===== src/rtl/arbitro_compuerta.sv =====
// arbitro_compuerta: round-robin arbiter that lets two entry lanes (A, B)
// share one gate controller. The granted lane's sensor/keypad inputs are
// forwarded to the gate with one cycle of latency. The grant is released
// after the gate has opened and closed again, when the vehicle leaves
// before the gate opens, or after an inactivity timeout.
module arbitro_compuerta #(
    parameter int unsigned TIMEOUT = 16,
    parameter int unsigned CNT_W   = 5,
    localparam int unsigned PIN_W  = 8
) (
    input  logic             Clk,
    input  logic             Reset,
    input  logic             Vehiculo_A,
    input  logic             Vehiculo_B,
    input  logic [PIN_W-1:0] Pin_A,
    input  logic [PIN_W-1:0] Pin_B,
    input  logic             enterPin_A,
    input  logic             enterPin_B,
    input  logic             Termino_A,
    input  logic             Termino_B,
    input  logic             Cerrado,
    input  logic             Abierto,
    input  logic             Alarma,
    input  logic             Bloqueo,
    output logic             Vehiculo,
    output logic             Termino,
    output logic             enterPin,
    output logic [PIN_W-1:0] Pin,
    output logic             Grant_A,
    output logic             Grant_B,
    output logic             Espera_A,
    output logic             Espera_B,
    output logic             Timeout
);

    localparam logic [CNT_W-1:0] CNT_LAST = CNT_W'(TIMEOUT - 1);
    localparam logic [CNT_W-1:0] CNT_MAX  = '1;
    localparam logic             LANE_A   = 1'b0;
    localparam logic             LANE_B   = 1'b1;

    typedef enum logic [1:0] {
        IDLE     = 2'd0,
        SERVICIO = 2'd1,
        LIBERAR  = 2'd2
    } state_t;

    state_t            state_q, state_d;
    logic              sel_q, sel_d;
    logic              last_q, last_d;
    logic              seen_q, seen_d;
    logic [CNT_W-1:0]  cnt_q, cnt_d;

    logic              veh_d, ter_d, ep_d;
    logic [PIN_W-1:0]  pin_d;
    logic              grant_a_d, grant_b_d;
    logic              espera_a_d, espera_b_d;
    logic              timeout_d;

    logic              lane_veh;
    logic              blk;
    logic              done;
    logic              abandon;
    logic              expire;

    // Release conditions of the lane currently being served
    always_comb begin
        lane_veh = (sel_q == LANE_B) ? Vehiculo_B : Vehiculo_A;
        blk      = Bloqueo | Alarma;
        done     = seen_q & Cerrado & ~Bloqueo;
        abandon  = ~lane_veh & ~seen_q;
        expire   = (cnt_q == CNT_LAST) & ~seen_q & ~Abierto & ~enterPin;
    end

    // State and output registers
    always_ff @(posedge Clk or negedge Reset) begin
        if (!Reset) begin
            state_q  <= IDLE;
            sel_q    <= LANE_A;
            last_q   <= LANE_B;
            seen_q   <= 1'b0;
            cnt_q    <= '0;
            Vehiculo <= 1'b0;
            Termino  <= 1'b0;
            enterPin <= 1'b0;
            Pin      <= '0;
            Grant_A  <= 1'b0;
            Grant_B  <= 1'b0;
            Espera_A <= 1'b0;
            Espera_B <= 1'b0;
            Timeout  <= 1'b0;
        end else begin
            state_q  <= state_d;
            sel_q    <= sel_d;
            last_q   <= last_d;
            seen_q   <= seen_d;
            cnt_q    <= cnt_d;
            Vehiculo <= veh_d;
            Termino  <= ter_d;
            enterPin <= ep_d;
            Pin      <= pin_d;
            Grant_A  <= grant_a_d;
            Grant_B  <= grant_b_d;
            Espera_A <= espera_a_d;
            Espera_B <= espera_b_d;
            Timeout  <= timeout_d;
        end
    end

    // Next state, lane selection, inactivity counter and gate-opened flag
    always_comb begin
        state_d = state_q;
        sel_d   = sel_q;
        last_d  = last_q;
        seen_d  = seen_q;
        cnt_d   = cnt_q;
        unique case (state_q)
            IDLE: begin
                cnt_d  = '0;
                seen_d = 1'b0;
                if (Vehiculo_A | Vehiculo_B) begin
                    state_d = SERVICIO;
                    if (Vehiculo_A & Vehiculo_B) begin
                        sel_d = ~last_q;
                    end else begin
                        sel_d = Vehiculo_B ? LANE_B : LANE_A;
                    end
                end
            end
            SERVICIO: begin
                if (Abierto) begin
                    seen_d = 1'b1;
                end
                // Saturate so a long open gate cannot wrap back into a timeout
                if (enterPin) begin
                    cnt_d = '0;
                end else if (!blk && !Abierto && cnt_q != CNT_MAX) begin
                    cnt_d = cnt_q + CNT_W'(1);
                end
                // A blocked or alarmed gate keeps the grant no matter what
                if (!blk && (done || abandon || expire)) begin
                    state_d = LIBERAR;
                end
            end
            LIBERAR: begin
                last_d  = sel_q;
                cnt_d   = '0;
                seen_d  = 1'b0;
                state_d = IDLE;
            end
            default: begin
                state_d = IDLE;
            end
        endcase
    end

    // Next values of the registered outputs
    always_comb begin
        veh_d      = 1'b0;
        ter_d      = 1'b0;
        ep_d       = 1'b0;
        pin_d      = '0;
        grant_a_d  = 1'b0;
        grant_b_d  = 1'b0;
        espera_a_d = 1'b0;
        espera_b_d = 1'b0;
        timeout_d  = 1'b0;

        if (state_d == SERVICIO) begin
            grant_a_d = (sel_d == LANE_A);
            grant_b_d = (sel_d == LANE_B);
        end

        // Forward only while service continues; the other lane never leaks through
        if (state_q == SERVICIO && state_d == SERVICIO) begin
            if (sel_q == LANE_B) begin
                veh_d = Vehiculo_B;
                ter_d = Termino_B;
                ep_d  = enterPin_B;
                pin_d = Pin_B;
            end else begin
                veh_d = Vehiculo_A;
                ter_d = Termino_A;
                ep_d  = enterPin_A;
                pin_d = Pin_A;
            end
        end

        espera_a_d = Vehiculo_A & ~grant_a_d;
        espera_b_d = Vehiculo_B & ~grant_b_d;

        // Completion and abandon take precedence over a timeout in the same cycle
        timeout_d = (state_q == SERVICIO) & ~blk & ~done & ~abandon & expire;
    end

endmodule


===== config.mk =====
export PLATFORM = ihp-sg13g2
export DESIGN_NAME = arbitro_compuerta
export DESIGN_NICKNAME = d
export VERILOG_FILES = /design/src/rtl/arbitro_compuerta.sv
export SDC_FILE = /design/constraint.sdc
export NUM_CORES = 1
export LEC_CHECK = 0
export ABC_AREA = 0
export BUFFER_PORTS_ARGS = -buffer_cell sg13g2_buf_4
export CORE_UTILIZATION = 25
export CTS_BUF_LIST = sg13g2_buf_8 sg13g2_buf_16
export CTS_CLUSTER_SIZE = 8
export DETAILED_ROUTE_END_ITERATION = 10
export GPL_TIMING_DRIVEN = 0
export HOLD_SLACK_MARGIN = 0.15
export PLACE_DENSITY_LB_ADDON = 0.08
export SYNTH_ARGS = -nofsm -noshare
export SYNTH_HDL_FRONTEND = slang
export SYNTH_SLANG_ARGS = --single-unit

===== constraint.sdc =====
create_clock -name Clk -period 1.12 [get_ports Clk]
set_clock_uncertainty 0.05 [all_clocks]
set_input_delay 0.336 -clock Clk [delete_from_list [all_inputs] [get_ports Clk]]
set_output_delay 0.336 -clock Clk [all_outputs]
set_load 0.02 [all_outputs]

### Yosys cells after proc, flatten, opt, wreduce, memory -nomap -nowiden

Cells that the tools add are included.

* mux-type cells: 22
* add/subtract/negate cells: 1
* eq/ne operators: 7
* bitwise logic cells: 27
* reduce and logical (&&, ||, !) cells: 13

Operators with widths (count)
* 8-bit 2-to-1 mux: 2
* 1-bit AND: 13
* 1-bit 2-to-1 mux: 13
* 1-bit inverter: 12
* 5-bit 2-to-1 mux: 2
* 5-bit one-hot mux with 2 select lines: 1
* 5-bit by 1-bit adder with 5-bit output, second input constant: 1
* 5-bit by 4-bit equality test with 1-bit output, second input constant: 1
* 5-bit != test, second input constant: 1
* 2-bit by 1-bit equality test with 1-bit output, second input constant: 2
* 1-bit logical AND: 4
* 2-bit 2-to-1 mux: 2
* 2-bit one-hot mux with 2 select lines: 1
* 2-bit AND reduction: 2
* 3-bit != test, second input constant: 1
* 2-bit equality test, second input constant: 1
* 1-bit logical NOT: 2
* 2-bit logical NOT: 1
* 1-bit logical OR: 2
* 2-bit != test, second input constant: 1
* 1-bit OR: 2
* 1-bit one-hot mux with 2 select lines: 1
* 2-bit nonzero test: 1
* 2-bit OR reduction: 1

* bits of input ports: 28
* bits in registers: 26
* output and inout bits: 16
* word-level logic and storage cells: 84

### Logic depth before layout (Yosys ltp)

Gate-level depths: netlist (run 1).

* depth after elaboration: 12
* depth in mapped cells: 6
* depth with buffers taken out: 4

### Worst setup path before layout (run 1)

Ideal clock, no wire load.

* path kind: input port to flip-flop
* start point: input port Vehiculo_A
* end point: register Pin[0]
* path slack: 105 ps
* setup time: 129 ps
* path buffers: 1
* stages on the path: 5
* required time: 941 ps
* arrival: 835 ps
* cells stage by stage: mux2_1 mux2_2 a21oi_2 buf_8 nor3_2

* word-level cells in the longest chain between the ends: 11
* elaborated cells on any way between the ends: 13
* those cells by class: 1 x eq/ne; 5 x mux; 3 x bitwise; 4 x reduce/logical

RTL lines
* from (decl): RTL line 13 `input logic Vehiculo_A,`
* 1-bit 2-to-1 mux: RTL line 67 `lane_veh = (sel_q == LANE_B) ? Vehiculo_B : Vehiculo_A;`
* 1-bit inverter: RTL line 70 `abandon = ~lane_veh & ~seen_q;`
* 1-bit AND: RTL line 70
* 1-bit logical OR (2 in a row): RTL line 140 `if (!blk && (done || abandon || expire)) begin`
* 1-bit logical AND: RTL line 140
* 2-bit 2-to-1 mux: RTL line 140
* 2-bit one-hot mux with 2 select lines (*): RTL line 116 `unique case (state_q)`
* 2-bit by 1-bit equality test with 1-bit output (*): RTL line 174 `if (state_q == SERVICIO && state_d == SERVICIO) begin`
* 1-bit logical AND (*): RTL line 174
* 8-bit 2-to-1 mux (*): RTL line 174
* net pin_d[0]: RTL line 54 `logic [PIN_W-1:0] pin_d;`
* to (signal assigned): RTL line 100 `Pin <= pin_d;`
* to (decl): RTL line 28 `output logic [PIN_W-1:0] Pin,`

Mark *: on every way through the listed nets, which the timed path passes. The rest lies on a longest branch.
A chain may end at the register's enable or synchronous reset.

### Worst setup path after layout (run 1)

* start point: register cnt_q[2]
* end point: register Pin[6]

* word-level cells in the longest chain between the ends: 11

RTL lines
* from (decl): RTL line 51 `logic [CNT_W-1:0] cnt_q, cnt_d;`
* from (signal assigned): RTL line 96 `cnt_q <= cnt_d;`
* 5-bit by 4-bit equality test with 1-bit output: RTL line 71 `expire = (cnt_q == CNT_LAST) & ~seen_q & ~Abierto & ~enterPin;`
* 1-bit AND (3 in a row): RTL line 71
* 1-bit logical OR: RTL line 140
* 1-bit logical AND: RTL line 140
* 2-bit 2-to-1 mux: RTL line 140
* 2-bit one-hot mux with 2 select lines: RTL line 116
* 2-bit by 1-bit equality test with 1-bit output: RTL line 174
* 1-bit logical AND: RTL line 174
* 8-bit 2-to-1 mux: RTL line 174
* net pin_d[6]: RTL line 54

The timed path passes the listed nets, and every way through them passes these cells.

==> results of run 1 <==
## tightest hold or removal path: stages (launching register included)
cell and delay (ns):
dfrbpq_1 0.18, nand2_1 0.04, o21ai_1 0.04
## area by class of cell
| cell class | count | area share (%) |
|---|---|---|
| plain buffers | 5 | 2.35 |
| multi-input cells | 96 | 31.1 |
| clock buffers | 5 | 3.56 |
| flip-flops and latches | 26 | 38.6 |
| repair buffers | 55 | 22.3 |
| inverters | 11 | 1.81 |
| clock inverters | 2 | 0.328 |
## worst min path at each step
stage,to,slack [ns],depth (start not counted)
5_1_grt,last_q$_DFFE_PN1P_,0.26,2
3_3_place_gp,last_q$_DFFE_PN1P_,0.23,2
6_report,last_q$_DFFE_PN1P_,0.24,2
2_1_floorplan,last_q$_DFFE_PN1P_,0.21,2
3_5_place_dp,last_q$_DFFE_PN1P_,0.23,2
4_1_cts,last_q$_DFFE_PN1P_,0.24,2
## per-layer routing
layer | vias to the layer above | wire length, microns | track usage, %
Metal3 | 26 | 2540 | 7.39
Metal4 | 0 | 122 | 0.158
Metal2 | 537 | 2900 | 10.8
Metal5 | - | 0 | 0
Metal1 | 628 | - | -
## power by group
part	internal (uW)	switching (uW)
Sequential	1680	115
Combinational	525	530
Clock	335	224
Total	2540	870
## logic make-up (layout without fill, tap and decap cells)
group	count (synthesis)	after routing
AND/OR/NAND/NOR	61	61
AO/OA/AOI/OAI	33	33
flip-flops	26	26
buffers and inverters	16	78
multiplexers	2	2
## through the flow
stage	hold WS, ns	util (%)	worst slack [ns]
final	0.236	35.7	0.0549
after global routing	0.263	35.7	0.000712
after CTS	0.244	35.5	0.0244
after detailed placement	0.234	33.6	-0.325
after global placement	0.231	32.9	-0.0675
after floorplan	0.213	-	0.105
## layout by cell type, fill, tap and decap left out, types with 3 or more instances in the layout
cell      instances
nor3_1            4
nor3_2           11
a21oi_1          20
o21ai_1           6
dfrbpq_2          3
dfrbpq_1         23
and2_1           16
nor2_1            5
buf_1             9
nand4_1           3
buf_8             8
inv_1            13
buf_4            45
buf_2             3
nand3_1           4
nand2_1           4
and3_1            4
a21o_1            3
## repair_timing
action	CTS	global route
endpoints found under the setup margin	8	12
gates resized for setup	7	5
pin swaps	2	2
setup buffers	3	0
==> results.cfg, run 1 <==
[setup_path]
path_cells = and4_1 > buf_8 > nand2_2 > a21oi_2 > buf_8 > buf_8 > nor3_2
path_depth = 7
r2r-end = Pin[6]$_DFF_PN0_
endpoint = Pin[6]$_DFF_PN0_
cp_top_family = simple AND/OR/NAND/NOR gates
endpoint_kind = flop
startpoint = cnt_q[2]$_DFFE_PN0P_
r2r_start = cnt_q[2]$_DFFE_PN0P_
rr_worst_depth = 7
crit_top_cell = buf_8
arrival_ns = 1.04
required_ns = 1.10
r2r_slack_ns = 0.05
worst-path-buf-inv = 3
cp-start-kind = flop
crit_fanout = 8
crit_path_max_incr_delay_ns = 0.23
path_class = reg2reg
cp_slowest_cell = dfrbpq_1

[floorplanning]
tap_cells = 0
core_area_sq_um = 9300
placementRows = 25
die_x_microns = 134
num_io_pins = 44
fp.dieH_microns = 134
start_util_pct = 26.2
die_area_sq_um = 17900

[finish]
fin_area_sq_um = 3320
drive_gt1_share_pct = 38.0
syn_to_final_growth_pct = 36.1
fill_cells = 603
n_antenna_cell = 0
top_regs = Pin x8, cnt_q x5, state_q x2
final_nets = 228
largest_reg_flops = 8
area.sequential_sq_um = 1280
instances_no_fill = 200
regMostFlops = Pin
multi_input_area_sq_um = 1030

[timing]
finalCriticalPeriod_ns = 1.07
hold_viol_final = 0
slew_headroom_pct = 90.0
fanout_violations = 0
finalCritPeriodShare_pct = 95.1
finalMaxSlewViolations = 0
worst_slew_pin_slew_ns = 0.252
setup_viol = 0
setup_tns_ns = 0
timing.fmax_ghz = 0.939
rsz0062_at_grt = no

[route]
drt-total-wl_mm = 5.57
drtPass1Iterations = 4
vias_per_cell = 5.96
dr.first_iter.drc_count = 78
drtAntennaViolNets = 0
drc = 0
wl_per_cell_microns = 27.8
vias = 1191

[synth]
ys.flop_type = dfrbpq_1
ys_warn_count = 1
synth.area.top_cells = dfrbpq_1 52%, a21oi_1 7.4%, nor3_2 7.4%
netlist.area_leader.share_pct = 52.3
synthesis.instances = 138
ys_seq_elements = 26
synth_top_area_cell = dfrbpq_1
syn_nets = 166
synth_commonest_cells = 26 x dfrbpq_1, 20 x a21oi_1, 16 x and2_1
avgSynthCellArea_sq_um = 17.7
syn-cell-area_sq_um = 2440
synth_comb_area_leader = simple AND/OR/NAND/NOR gates
synth_compound_area_share_pct = 13.5
yosys.area_share.simple_pct = 27.1
synth_most_common_cell = dfrbpq_1
synth_cell_types = 28
synth.area.mux_share_pct = 1.56
yosysSeqAreaShare_pct = 52.3
synth-xor-area-share_pct = 0

[cts]
cts_hold_buf = 0
clock_latency_ns = 0.14
clock-sinks = 26
numCtsBuffers = 5
clkTransAtPathRegs_ns = 0.03
tritoncts = done
clockBufferDepth = 2
clock_tree.root_cell = buf_8
cts_htree_levels = 2

[pwr]
total_power_uw = 3410
power_density_nw_per_um2 = 1030
p_leak_uw = 0.396
irDropWorstVdd_mv = 6.51

[run]
cap_violations = 0

[place]
dpl-instance-area_sq_um = 3130
gp_congestion = 0.519
dp_hpwl_mm = 4.38
port_buffers = 43
dp.cells = 190

[global_routing]
grt_pass1_vias = 1294
grt_use_total_pct = 4.49
grt-ovfl-total = 0
antenna_found_initial = 0
grt_pass1_wl_mm = 8.65
grt_max_degree = 9

[hold_path]
hold_class = reg2reg
hp-start = last_q$_DFFE_PN1P_

[run_status]
status = complete, no violations
Note: power is estimated with default switching activity, not from simulation.
==> inputs of run 2 (changes only) <==
--- a/config.mk
+++ b/config.mk
@@ -7,9 +7,8 @@
 export LEC_CHECK = 0
 export ABC_AREA = 0
 export BUFFER_PORTS_ARGS = -buffer_cell sg13g2_buf_4
-export CORE_UTILIZATION = 25
+export CORE_UTILIZATION = 30
 export CTS_BUF_LIST = sg13g2_buf_8 sg13g2_buf_16
-export CTS_CLUSTER_SIZE = 8
 export DETAILED_ROUTE_END_ITERATION = 10
 export GPL_TIMING_DRIVEN = 0
 export HOLD_SLACK_MARGIN = 0.15
==> constraint.sdc (replaced) <==
create_clock -name Clk -period 0.95 [get_ports Clk]
set_clock_uncertainty 0.05 [all_clocks]
set_input_delay 0.285 -clock Clk [delete_from_list [all_inputs] [get_ports Clk]]
set_output_delay 0.285 -clock Clk [all_outputs]
set_load 0.02 [all_outputs]
==> run 2 against run 1 <==
Compared with the run above:
- the run now ends with setup timing unresolved
- register-to-register slack worse by 0.14 ns
- count of clock-buffer cells in the layout unchanged
- cell area up 8.4%
- core utilization up 10 points
- via count up 2.7%
- worst hold slack better by 0.00084 ns
- die area down 12%
- global-route usage up 0.76 points
- worst setup slack worse by 0.14 ns
==> results.cfg, run 2 (synthesis results as in run 1) <==
[setup_path]
crit_fanout = 2
required_ns = 0.93
crit_path_max_incr_delay_ns = 0.19
path_class = reg2reg
arrival_ns = 1.02
endpoint_kind = flop
path_cells = mux2_1 > mux2_2 > a21oi_2 > buf_2 > and3_1
cp-start-kind = flop
cp_slowest_cell = dfrbpq_2

[floorplanning]
start_util_pct = 31.2
core_area_sq_um = 7800
fp.dieH_microns = 125
num_io_pins = 44
die_area_sq_um = 15700
tap_cells = 0
die_x_microns = 125
placementRows = 23

[place]
port_buffers = 43
dp_slack_ns = -0.437
dp_hpwl_mm = 4.20
dp.cells = 190
gp_congestion = 0.546

[timing]
hold_viol_final = 0
slew_headroom_pct = 90.4
finalMaxSlewViolations = 0
worst_slew_pin_slew_ns = 0.240
rsz0062_at_grt = yes
timing.fmax_ghz = 0.963
setup_viol = 21
finalCritPeriodShare_pct = 109
layout_setup_ws_ns = -0.0881
finalCriticalPeriod_ns = 1.04
fanout_violations = 0

[hold_path]
hold_class = reg2reg

[route]
wl_per_cell_microns = 25.6
vias_per_cell = 5.51
drtPass1Iterations = 4
drc = 0
drtAntennaViolNets = 0
drt-total-wl_mm = 5.69
vias = 1223
dr.first_iter.drc_count = 50

[cts]
numCtsBuffers = 5
clock_latency_ns = 0.14
clkTransAtPathRegs_ns = 0.03
cts_htree_levels = 2
clock_tree.root_cell = buf_8
clockBufferDepth = 2
clock-sinks = 26
tritoncts = done

[run_status]
failed_checks = setup timing
status = complete, but fails checks

[global_routing]
grt_max_degree = 9
antenna_found_initial = 0
grt_pass1_wl_mm = 8.79
grt_use_total_pct = 5.24
grt_pass1_vias = 1317
grt-ovfl-total = 0

[finish]
layout_common_cells = 46 x buf_4, 20 x buf_1, 18 x dfrbpq_1
syn_to_final_growth_pct = 47.6
drive_gt1_share_pct = 45.5
n_antenna_cell = 0
regMostFlops = Pin
largest_reg_flops = 8
instances_no_fill = 222
final_common_cell = buf_4
final_nets = 250
top_regs = Pin x8, cnt_q x5, state_q x2

[pwr]
p_leak_uw = 0.290
total_power_uw = 4220
irDropWorstVdd_mv = 8.63
power_density_nw_per_um2 = 1170

[run]
cap_violations = 0
==> run 2: path summary, 6_finish.rpt <==
| path | start | to | slack [ns] | depth (start not counted) |
|---|---|---|---|---|
| max | sel_q$_DFF_PN0_ | state_q[1]$_DFF_PN0_ | -0.09 | 5 |
| min | last_q$_DFFE_PN1P_ | last_q$_DFFE_PN1P_ | 0.24 | 2 |
| max reg2reg | sel_q$_DFF_PN0_ | state_q[1]$_DFF_PN0_ | -0.09 | 5 |
| min reg2reg | last_q$_DFFE_PN1P_ | last_q$_DFFE_PN1P_ | 0.24 | 2 |
| max in group asynchronous | Reset | Pin[0]$_DFF_PN0_ | 0.09 | 4 |
| min in group asynchronous | Reset | cnt_q[4]$_DFFE_PN0P_ | 0.45 | 2 |
==> run 2: where the power goes <==
part / internal, uW / switching, uW
Clock: 395 / 263
Combinational: 769 / 707
Sequential: 1980 / 100
Total: 3140 / 1070
==> run 2: metrics by stage <==
stage / util (%) / area (sq um) / hold WS, ns / TNS, ns
2_1_floorplan: - / 2440 / 0.213 / -0.168
3_3_place_gp: 39.2 / 3060 / 0.228 / -3.12
3_5_place_dp: 40.1 / 3130 / 0.231 / -8.60
4_1_cts: 44.9 / 3500 / 0.240 / -0.737
5_1_grt: 46.1 / 3600 / 0.246 / -1.84
6_report: 46.1 / 3600 / 0.237 / -0.978
==> run 2: worst max-delay path, delay by kind of cell, from the launching register on <==
| kind | cells | cell delay [ns] |
|---|---|---|
| AOI/OAI and AO/OA | 1 | 0.12 |
| buffers and inverters | 1 | 0.11 |
| DFF | 1 | 0.19 |
| muxes | 2 | 0.34 |
| and+or+nand+nor | 1 | 0.12 |
==> run 2: routing by layer <==
layer	vias up	wire length [microns]	global-route usage (%)
Metal4	0	110	0.213
Metal5	-	0	0
Metal2	534	3060	13.1
Metal3	22	2520	8.31
Metal1	667	-	-
==> run 2: timing repair <==
action | in CTS | in global routing
pin swaps | 11 | 13
endpoints found under the setup margin | 31 | 31
setup buffers | 20 | 6
resized for setup | 21 | 20
hold buffers | 0 | 0
==> run 2: layout make-up <==
class | count | area, sq um
buffer | 4 | 54.4
clock buffer | 5 | 118
clock inverter | 2 | 10.9
fill | 481 | 4210
inverter | 11 | 61.7
multi-input combinational | 96 | 1070
sequential | 26 | 1290
timing repair buffer | 78 | 998
